## src/rtl/fifo_pkg.sv

```systemverilog
// fifo_pkg: shared defaults, pointer type, depth check and read-mode constants for the FIFO family
package fifo_pkg;
  localparam int WIDTH_DEF = 8;
  localparam int DEPTH_DEF = 16;
  localparam int FWFT_OFF  = 0;
  localparam int FWFT_ON   = 1;
  typedef logic [$clog2(DEPTH_DEF)-1:0] ptr_t;
  function automatic bit is_pow2(input int n);
    return (n >= 2) && ((n & (n - 1)) == 0);
  endfunction
endpackage

```

## src/rtl/fifo_ram.sv

```systemverilog
// fifo_ram: DEPTH x WIDTH storage, synchronous write, asynchronous read, no reset
module fifo_ram
  import fifo_pkg::*;
#(
  parameter int WIDTH = WIDTH_DEF,
  parameter int DEPTH = DEPTH_DEF
) (
  input  logic                     clk,
  input  logic                     we,
  input  logic [$clog2(DEPTH)-1:0] waddr,
  input  logic [WIDTH-1:0]         wdata,
  input  logic [$clog2(DEPTH)-1:0] raddr,
  output logic [WIDTH-1:0]         rdata
);
  logic [WIDTH-1:0] mem [DEPTH];
  // store the accepted write word
  always_ff @(posedge clk)
    if (we) mem[waddr] <= wdata;
  assign rdata = mem[raddr];
endmodule

```

## src/rtl/sync_fifo_param.sv

```systemverilog
// sync_fifo_param: single-clock FIFO with fill level, almost flags, error pulses and optional FWFT read
module sync_fifo_param
  import fifo_pkg::*;
#(
  parameter int WIDTH    = WIDTH_DEF,
  parameter int DEPTH    = DEPTH_DEF,
  parameter int AF_LEVEL = DEPTH - 2,
  parameter int AE_LEVEL = 2,
  parameter int FWFT     = FWFT_OFF
) (
  input  logic                   clk,
  input  logic                   res,
  input  logic                   wr_en,
  input  logic [WIDTH-1:0]       wdata,
  input  logic                   rd_en,
  output logic [WIDTH-1:0]       rdata,
  output logic                   empty,
  output logic                   full,
  output logic                   almost_empty,
  output logic                   almost_full,
  output logic [$clog2(DEPTH):0] count,
  output logic                   overflow,
  output logic                   underflow
);
  localparam int AW = $clog2(DEPTH);
  localparam logic [AW:0] DEPTH_C = (AW + 1)'(DEPTH);
  localparam logic [AW:0] AF_C    = (AW + 1)'(AF_LEVEL);
  localparam logic [AW:0] AE_C    = (AW + 1)'(AE_LEVEL);

  if (!is_pow2(DEPTH)) begin : g_bad_depth
    $error("sync_fifo_param: DEPTH must be a power of two >= 2");
  end

  logic [AW-1:0]    wr_ptr, rd_ptr;
  logic [WIDTH-1:0] ram_rdata, rdata_q;
  logic             wr_acc, rd_acc;

  assign empty        = count == '0;
  assign full         = count == DEPTH_C;
  assign almost_empty = count <= AE_C;
  assign almost_full  = count >= AF_C;
  assign rd_acc       = rd_en && !empty;
  assign wr_acc       = wr_en && (!full || rd_acc);
  assign rdata        = (FWFT == FWFT_ON) ? ram_rdata : rdata_q;

  fifo_ram #(.WIDTH(WIDTH), .DEPTH(DEPTH)) u_ram (
    .clk   (clk),
    .we    (wr_acc),
    .waddr (wr_ptr),
    .wdata (wdata),
    .raddr (rd_ptr),
    .rdata (ram_rdata)
  );

  // pointers, occupancy, registered read word and one-cycle error pulses
  always_ff @(posedge clk or negedge res)
    if (!res) begin
      wr_ptr    <= '0;
      rd_ptr    <= '0;
      count     <= '0;
      rdata_q   <= '0;
      overflow  <= 1'b0;
      underflow <= 1'b0;
    end else begin
      wr_ptr    <= wr_acc ? wr_ptr + 1'b1 : wr_ptr;
      rd_ptr    <= rd_acc ? rd_ptr + 1'b1 : rd_ptr;
      count     <= (wr_acc && !rd_acc) ? count + 1'b1 : (rd_acc && !wr_acc) ? count - 1'b1 : count;
      rdata_q   <= rd_acc ? ram_rdata : rdata_q;
      overflow  <= wr_en && !wr_acc;
      underflow <= rd_en && !rd_acc;
    end
endmodule

```

## config.mk

```make
export PLATFORM = asap7
export DESIGN_NAME = sync_fifo_param
export DESIGN_NICKNAME = d
export VERILOG_FILES = /design/src/rtl/fifo_pkg.sv /design/src/rtl/fifo_ram.sv /design/src/rtl/sync_fifo_param.sv
export SDC_FILE = /design/constraint.sdc
export NUM_CORES = 1
export LEC_CHECK = 0
export ABC_AREA = 0
export BUFFER_PORTS_ARGS = -buffer_cell BUFx2_ASAP7_75t_R
export CAP_MARGIN = 10
export CORE_ASPECT_RATIO = 0.9
export CORE_MARGIN = 1
export CORE_UTILIZATION = 29
export CORNER = WC
export DETAILED_ROUTE_END_ITERATION = 7
export REMOVE_ABC_BUFFERS = 1
export SKIP_CTS_REPAIR_TIMING = 1
export SLEW_MARGIN = 20
export SYNTH_ARGS = -nofsm -noshare
export SYNTH_HDL_FRONTEND = slang
export SYNTH_SLANG_ARGS = --single-unit
```

## constraint.sdc

```tcl
# times in ps, capacitances in fF
create_clock -name clk -period 1304 [get_ports clk]
set_clock_uncertainty 5 [all_clocks]
set_input_delay 260.8 -clock clk [delete_from_list [all_inputs] [get_ports clk]]
set_output_delay 260.8 -clock clk [all_outputs]
set_load 2 [all_outputs]
```

==> results of run 1 <==
-- worst paths after layout --
| path | end | slack, ps |
|---|---|---|
| hold / removal | u_ram.mem[0][6] | 92 |
| max in group asynchronous | rdata[0] | 1083 |
| min in group asynchronous | count[4] | 158 |
| setup reg to reg | count[3] | 636 |
| hold reg to reg | u_ram.mem[0][6] | 92 |
| setup / recovery | full | 547 |
-- per-layer routing --
| metal | up-vias | global-route usage (%) |
|---|---|---|
| M6 | 0 | 0 |
| M4 | 33 | 1.81 |
| M1 | 2884 | - |
| M7 | - | 0 |
| M3 | 375 | 11.1 |
| M5 | 0 | 1.24 |
| M2 | 4051 | 16.3 |
-- registers in the layout (all words and copies together) (netlist names) --
name and count:
wr_ptr 4, rdata 8, rd_ptr 4, u_ram.mem 128
overflow 1, underflow 1, count 5
-- layout by cell type (no fill, tap or decap) --
cell type    Yosys  layout
AND2x2          68      68
AND3x1         115     115
AND4x1           1       1
AND5x2           1       1
AO211x2          2       2
AO21x1         175     175
AO222x2          8       8
AOI211x1         8       8
AOI21x1          3       3
AOI221x1        27      27
BUFx10           0      17
BUFx2           52      40
BUFx24           0       2
BUFx3            6       1
BUFx4            0       2
BUFx4f           0       5
DFFASRHQNx1     23      23
DFFHQNx1       128     128
FAx1             1       1
INVx1          138     137
INVx3            0       6
MAJx2            1       1
NAND2x1         34      34
NAND3x1          1       1
NOR2x1           7       7
NOR2x2           1       1
OA211x2          7       7
OA21x2          21      21
OA31x2           1       1
OAI21x1          1       1
OR2x2            7       7
OR3x1            6       6
OR4x1            1       1
OR5x1            1       1
TIEHIx1          1      23
XNOR2x2          9       9
-- where the power goes --
part,internal (mW),switching (mW)
sequential,0.203,0.0328
clock,0.0629,0.0409
combinational,0.128,0.131
-- stage by stage --
stage                     utilization (%)  power, mW
after global placement               30.3      0.496
after CTS                            31.9      0.601
after floorplan                         -      0.454
final                                31.9      0.600
after detailed placement             30.4      0.499
after global routing                 31.9      0.622
-- cell families (layout without fill, tap and decap cells) --
family | after synthesis | in the layout | synth area share [%]
AO/OA/AOI/OAI | 253 | 253 | 25.8
XOR/XNOR | 9 | 9 | 1.34
adder cells (fa/ha/maj) | 2 | 2 | 0.312
buffers and inverters | 196 | 210 | 9.62
flip-flops | 151 | 151 | 42.8
other | 1 | 23 | 0.0407
AND/OR/NAND/NOR | 243 | 243 | 20.1
-- cell type report --
| class | instances | area (µm²) | share of cell area [%] |
|---|---|---|---|
| multi-input cells | 507 | 51.2 | 43.8 |
| tie cells | 23 | 1.01 | 0.862 |
| repair buffers | 42 | 3.16 | 2.71 |
| inverters | 138 | 6.07 | 5.20 |
| clock inverters | 5 | 0.365 | 0.312 |
| flip-flops and latches | 151 | 46.0 | 39.5 |
| well taps | 134 | 3.91 | 3.35 |
| clock buffers | 25 | 4.97 | 4.26 |
-- worst max-delay path, stage by stage (launching register included) --
cell and delay [ps]:
DFFASRHQNx1 131, AND4x1 142, AND2x2 60, BUFx2 32
==> results.cfg, run 1 <==
[timing]
setup_tns_ps = 0
rsz0062_at_grt = no
setup_ws_ps = 547
setup_violations = 0
fin_hold_ws_ps = 92.1
period_needed_ps = 757
fmax_mhz = 1320
tightest_slew_ps = 253
slew_viol_final = 0
relSlewSlack_pct = 21.0
hold_viol_final = 0
final.period_utilization_pct = 58.1

[logic_synthesis]
synth_seq_cells = 151
synth_top_area_share_pct = 34.7
seq_area_frac_synth_pct = 42.8
yosysWarnings = 1
synth_area_um2 = 108
synth_cell_type_count = 31
synth_common_cells = AO21x1 (175), INVx1 (138), DFFHQNx1 (128)
synth_top_area_cell = DFFHQNx1
yosysMostFrequentCell = AO21x1
synth.avg_cell_area_um2 = 0.126
netlist_top_cells_area = DFFHQNx1 (35%), AO21x1 (14%), AND3x1 (9.3%)
async_flop_share_pct = 15.2
syn_inst = 855
synth_flop_cell = DFFHQNx1

[finish]
postLayoutCellArea_um2 = 117
layout.cells.non_filler = 1025
nets = 893
num-fill-cells = 1691
drive_above_1_share_pct = 22.3
diodes = 0
synthToLayoutAreaGrowth_pct = 8.44

[detailed_routing]
m3WireLength_um = 1030
drt_wl_total_um = 2310
post_drt_via_cell_ratio = 7.16
first_iter_violations = 133
top_layer = M5
m4_length_um = 180
vias = 7343
wl_per_cell_um = 2.26
wl_m2_um = 1070
first_pass_iters = 3
ant_nets = 0
post-route-drc-count = 0

[clock_network]
cts.clk_slew.worst_paths_ps = 22
cts_root_buffer = BUFx4
numCtsBuffers = 17
htreeDepth = 4
clock_path_buffers = 2
tritoncts = done
numClockSinks = 151
clk_latency_ps = 126

[floorplan]
start_util_pct = 29.4
die_h_um = 20.3
rows = 67
pin_count = 31
coreArea_um2 = 366
die-area_um2 = 452
die_w_um = 22.3

[critical_path]
worstSetupStartpointType = flip-flop
reg2reg_depth = 8
r2r-start = count[0]
critPathRequiredTime_ps = 1038
worstSetupPathType = flip-flop to primary output
end_kind = primary output
crit_start = count[0]
cp.arrival_ps = 491
worst-path-max-fanout = 13

[power]
p_leak_nw = 1230
ir_worst_vdd_v = 0.00121
p_per_area_nw_per_um2 = 5140

[placement]
dp_hpwl_um = 1510
portBuffers = 30
preCtsSetupSlack_ps = 572
dp_cells = 995
gp_congestion = 0.549
placed_area_um2 = 111

[hold_path]
holdCritPathClass = flip-flop to flip-flop
hold_start = u_ram.mem[0][6]
min_delay_path_depth = 2

[run_status]
run_status = complete, no violations

[grt]
grt_pass1_vias = 6426
grt_max_degree = 48
grt_pass1_wl_um = 3530
gr-total-overflow = 0
grtUsageTotal_pct = 6.22

[flow_run]
drv_cap = 0
Note: power is estimated with default switching activity, not from simulation.
==> run 2: changes to the inputs <==
==> constraint.sdc (replaced) <==
# times in ps, capacitances in fF
create_clock -name clk -period 700 [get_ports clk]
set_clock_uncertainty 5 [all_clocks]
set_input_delay 140 -clock clk [delete_from_list [all_inputs] [get_ports clk]]
set_output_delay 140 -clock clk [all_outputs]
set_load 2 [all_outputs]
==> results.cfg, run 2 (synthesized netlist as in run 1, its figures left out) <==
[finish]
drive_above_1_share_pct = 22.9
final_common_cell = AO21x1
num-fill-cells = 1666
mostFrequentLayoutCells = AO21x1 (175), INVx1 (137), DFFHQNx1 (128)
regArea_um2 = 46.0
multi_input_area_um2 = 51.2
regMostFlops = u_ram.mem
synthToLayoutAreaGrowth_pct = 10.0
nets = 897
largest_reg_flops = 128
diodes = 0

[placement]
dp_hpwl_um = 1540
gp_congestion = 0.548
portBuffers = 30
preCtsSetupSlack_ps = 120

[critical_path]
cp.arrival_ps = 439
worstSetupStartpointType = flip-flop
end_kind = primary output
critPathRequiredTime_ps = 555
worstSetupPathType = flip-flop to primary output
worst-path-max-fanout = 9

[detailed_routing]
first_pass_iters = 4
first_iter_violations = 227
post-route-drc-count = 0
ant_nets = 0
wl_per_cell_um = 2.31
vias = 7399
post_drt_via_cell_ratio = 7.18
drt_wl_total_um = 2380

[power]
ir_worst_vdd_v = 0.00234
p_per_area_nw_per_um2 = 9800
power_mw = 1.16
p_leak_nw = 1280

[floorplan]
die-area_um2 = 452
coreArea_um2 = 366
pin_count = 31
die_w_um = 22.3
start_util_pct = 29.4
die_h_um = 20.3
rows = 67

[grt]
gr-total-overflow = 0
grt_pass1_wl_um = 3620
grtUsageTotal_pct = 6.36
grt_pass1_vias = 6541
grt_max_degree = 67

[timing]
rsz0062_at_grt = no
hold_viol_final = 0
fmax_mhz = 1710
period_needed_ps = 584
setup_ws_ps = 116
tightest_slew_ps = 225
final.period_utilization_pct = 83.4
setup_violations = 0
relSlewSlack_pct = 29.8
slew_viol_final = 0

[clock_network]
clock_path_buffers = 2
numCtsBuffers = 17
cts_root_buffer = BUFx4
htreeDepth = 4
tritoncts = done
clk_latency_ps = 124
cts.clk_slew.worst_paths_ps = 24
numClockSinks = 151

[flow_run]
drv_cap = 0

[hold_path]
holdCritPathClass = primary input to async pin

[run_status]
run_status = complete, no violations
-- run 2: metrics by stage --
step           cell area (µm²)  utilization, %  hold WS, ps  cells  TNS, ps
6_report                   118            32.3         40.1   1031        0
5_1_grt                    118            32.3         40.7   1031        0
4_1_cts                    118            32.3         39.9   1031        0
3_5_place_dp               112            30.5         91.2    999        0
3_3_place_gp               112            30.5         92.3    999        0
2_1_floorplan              104               -         89.1    819    -1381
-- run 2: layout make-up --
cell class / count / share of cell area, %
sequential: 151 / 38.9
clock inverter: 5 / 0.332
timing repair buffer: 46 / 2.97
tie: 23 / 0.850
tap: 134 / 3.30
inverter: 138 / 5.12
multi-input combinational: 507 / 43.2
clock buffer: 27 / 5.33
-- run 2: report_power, final --
group          switching [mW]  internal (mW)  total (mW)
Sequential             0.0621          0.378       0.441
Clock                  0.0798          0.153       0.233
Combinational           0.245          0.240       0.486
Total                   0.387          0.772        1.16
-- run 2: routing by layer --
layer	global-route usage (%)	wire length (µm)
M2	16.1	1070
M5	1.10	30
M3	11.9	1090
M4	1.91	192
M6	0	0
M7	0	0
-- run 2: critical path: stages (launching register included) --
cell         delay (ps)
DFFASRHQNx1         130
AND4x1              104
AND2x2               48
BUFx2                31
-- run 2: final timing paths --
check / slack (ps) / cells after the start / endpoint / start
max: 116 / 3 / full / count[0]
min: 40 / 1 / count[4] / res
max reg2reg: 119 / 8 / count[3] / count[4]
min reg2reg: 92 / 2 / u_ram.mem[0][1] / u_ram.mem[0][1]
max in group asynchronous: 597 / 1 / rdata[2] / res
min in group clk: 52 / 2 / overflow / wr_en
==> run 3: changes to the inputs <==
==> constraint.sdc (replaced) <==
# times in ps, capacitances in fF
create_clock -name clk -period 530 [get_ports clk]
set_clock_uncertainty 5 [all_clocks]
set_input_delay 106 -clock clk [delete_from_list [all_inputs] [get_ports clk]]
set_output_delay 106 -clock clk [all_outputs]
set_load 2 [all_outputs]
==> results.cfg, run 3 (synthesized netlist as in run 1, its figures left out) <==
[timing]
hold_viol_final = 0
final.period_utilization_pct = 98.0
slew_viol_final = 0
fmax_mhz = 1930
fin_hold_ws_ps = 0.496
relSlewSlack_pct = 37.9
setup_violations = 0
setup_ws_ps = 10.8
period_needed_ps = 519
tightest_slew_ps = 199
rsz0062_at_grt = yes

[clock_network]
numClockSinks = 151
tritoncts = done
clk_latency_ps = 127
clock_path_buffers = 2
cts.clk_slew.worst_paths_ps = 24
numCtsBuffers = 17
htreeDepth = 4
cts_root_buffer = BUFx4

[finish]
diodes = 0
regMostFlops = u_ram.mem
mostFrequentLayoutCells = AO21x1 (175), INVx1 (137), DFFHQNx1 (128)
largest_reg_flops = 128
nets = 920
num-fill-cells = 1678
drive_above_1_share_pct = 24.8
final_common_cell = AO21x1
synthToLayoutAreaGrowth_pct = 12.0

[flow_run]
drv_cap = 0

[power]
p_leak_nw = 1320
p_clk_share_pct = 20.2
swShare_pct = 33.0
switching_power_mw = 0.511
power_frac_seq_pct = 37.0
p_per_area_nw_per_um2 = 12800
ir_worst_vdd_v = 0.00312
power_mw = 1.55
p_int_mw = 1.03
combPwrFrac_pct = 42.8

[grt]
gr-total-overflow = 0
top_usage_layer = M2
grt_pass1_vias = 6733
m3_usage_pct = 11.7
grt_pass1_wl_um = 3630
use_m4_pct = 1.78
grt_max_degree = 40
grtUsagem2_pct = 16.3
grtUsageTotal_pct = 6.38

[critical_path]
end_kind = primary output
cp.arrival_ps = 408
max_stage_delay_ps = 109
worst-path-max-fanout = 5
path_delay_family = buffers and inverters
cp.depth = 4
worstSetupStartpointType = flip-flop
worstSetupPathType = flip-flop to primary output
crit_path_frequent_cell = BUFx3
cp_cell_sequence = BUFx3 -> AND5x2 -> BUFx3 -> BUFx2
worst_path_max_delay_cell = DFFASRHQNx1
regToRegEndpoint = count[3]
rrSetupSlack_ps = 11
crit_start = count[2]
r2r-start = count[2]
crit_end = empty
critPathRequiredTime_ps = 419
reg2reg_depth = 9
cp_num_buf_inv = 3

[detailed_routing]
wl_per_cell_um = 2.23
post_drt_via_cell_ratio = 7.15
m3WireLength_um = 1060
drt_wl_total_um = 2350
m4_length_um = 209
first_pass_iters = 4
wl_m2_um = 1050
post-route-drc-count = 0
first_iter_violations = 173
vias = 7531
ant_nets = 0

[floorplan]
die_w_um = 22.3
coreArea_um2 = 366
die_h_um = 20.3
start_util_pct = 29.4
pin_count = 31
rows = 67
die-area_um2 = 452

[placement]
portBuffers = 30
dp_hpwl_um = 1560
preCtsSetupSlack_ps = 29.1
gp_congestion = 0.555

[hold_path]
holdCritPathClass = primary input to async pin

[run_status]
run_status = complete, no violations
==> run 3: cell count changes in the layout (fill, tap and decap cells not counted) <==
| cell | previous run | this run |
|---|---|---|
| AND2x2 | 68 | 67 |
| AND2x4 | 0 | 1 |
| BUFx2 | 43 | 53 |
| BUFx3 | 3 | 13 |
| BUFx4f | 0 | 2 |
| BUFx6f | 1 | 3 |
| INVx3 | 5 | 4 |
==> run 3: power by group through the flow <==
stage / clock network, mW / logic [mW] / registers (mW)
final: 0.312 / 0.662 / 0.573
after global routing: 0.323 / 0.699 / 0.582
after CTS: 0.314 / 0.661 / 0.574
after detailed placement: 0 / 0.658 / 0.582
after global placement: 0 / 0.656 / 0.582
after floorplan: 0 / 0.525 / 0.591
==> run 3: metrics by stage <==
| stage | area (µm²) | TNS [ps] | std cells | util [%] |
|---|---|---|---|---|
| after floorplan | 104 | -9079 | 819 | - |
| after global routing | 121 | -11.8 | 1054 | 32.9 |
| after CTS | 120 | -26.4 | 1053 | 32.8 |
| final | 121 | 0 | 1054 | 32.9 |
| after global placement | 113 | 0 | 1021 | 31.0 |
| after detailed placement | 113 | 0 | 1021 | 31.0 |
==> run 3: how the worst min path moves through the flow <==
| stage | depth (start not counted) | start | endpoint | slack (ps) |
|---|---|---|---|---|
| finish | 1 | res | count[1] | 0.5 |
| global route | 1 | res | count[1] | 0.6 |
| CTS | 1 | res | count[1] | 4 |
| detailed placement | 2 | u_ram.mem[0][6] | u_ram.mem[0][6] | 91 |
| global placement | 2 | u_ram.mem[3][1] | u_ram.mem[3][1] | 91 |
| floorplan | 0 | res | count[0] | 73 |
==> run 3: routing by layer <==
metal,vias to the layer above,share of wire (%)
M7,-,0
M6,0,0
M5,0,1.5
M4,52,8.9
M3,436,45
M2,4103,44
M1,2940,-
==> run 3: worst reg2reg max path: stages, from the launching register on <==
cell and delay [ps]:
DFFASRHQNx1 109, BUFx3 41, AND5x2 61, NOR2x1 23, NOR2x1 32, MAJx2 45
FAx1 31, OR4x1 58, OA31x2 43, XNOR2x2 43
==> run 3: layout make-up <==
class / instances / area (µm²) / area share, %
Multi-Input combinational cell: 507 / 51.2 / 42.5
Inverter: 138 / 6.07 / 5.03
Clock inverter: 4 / 0.321 / 0.266
Timing Repair Buffer: 69 / 5.48 / 4.55
Tie cell: 23 / 1.01 / 0.835
Clock buffer: 28 / 6.47 / 5.37
Tap cell: 134 / 3.91 / 3.24
Sequential cell: 151 / 46.0 / 38.2
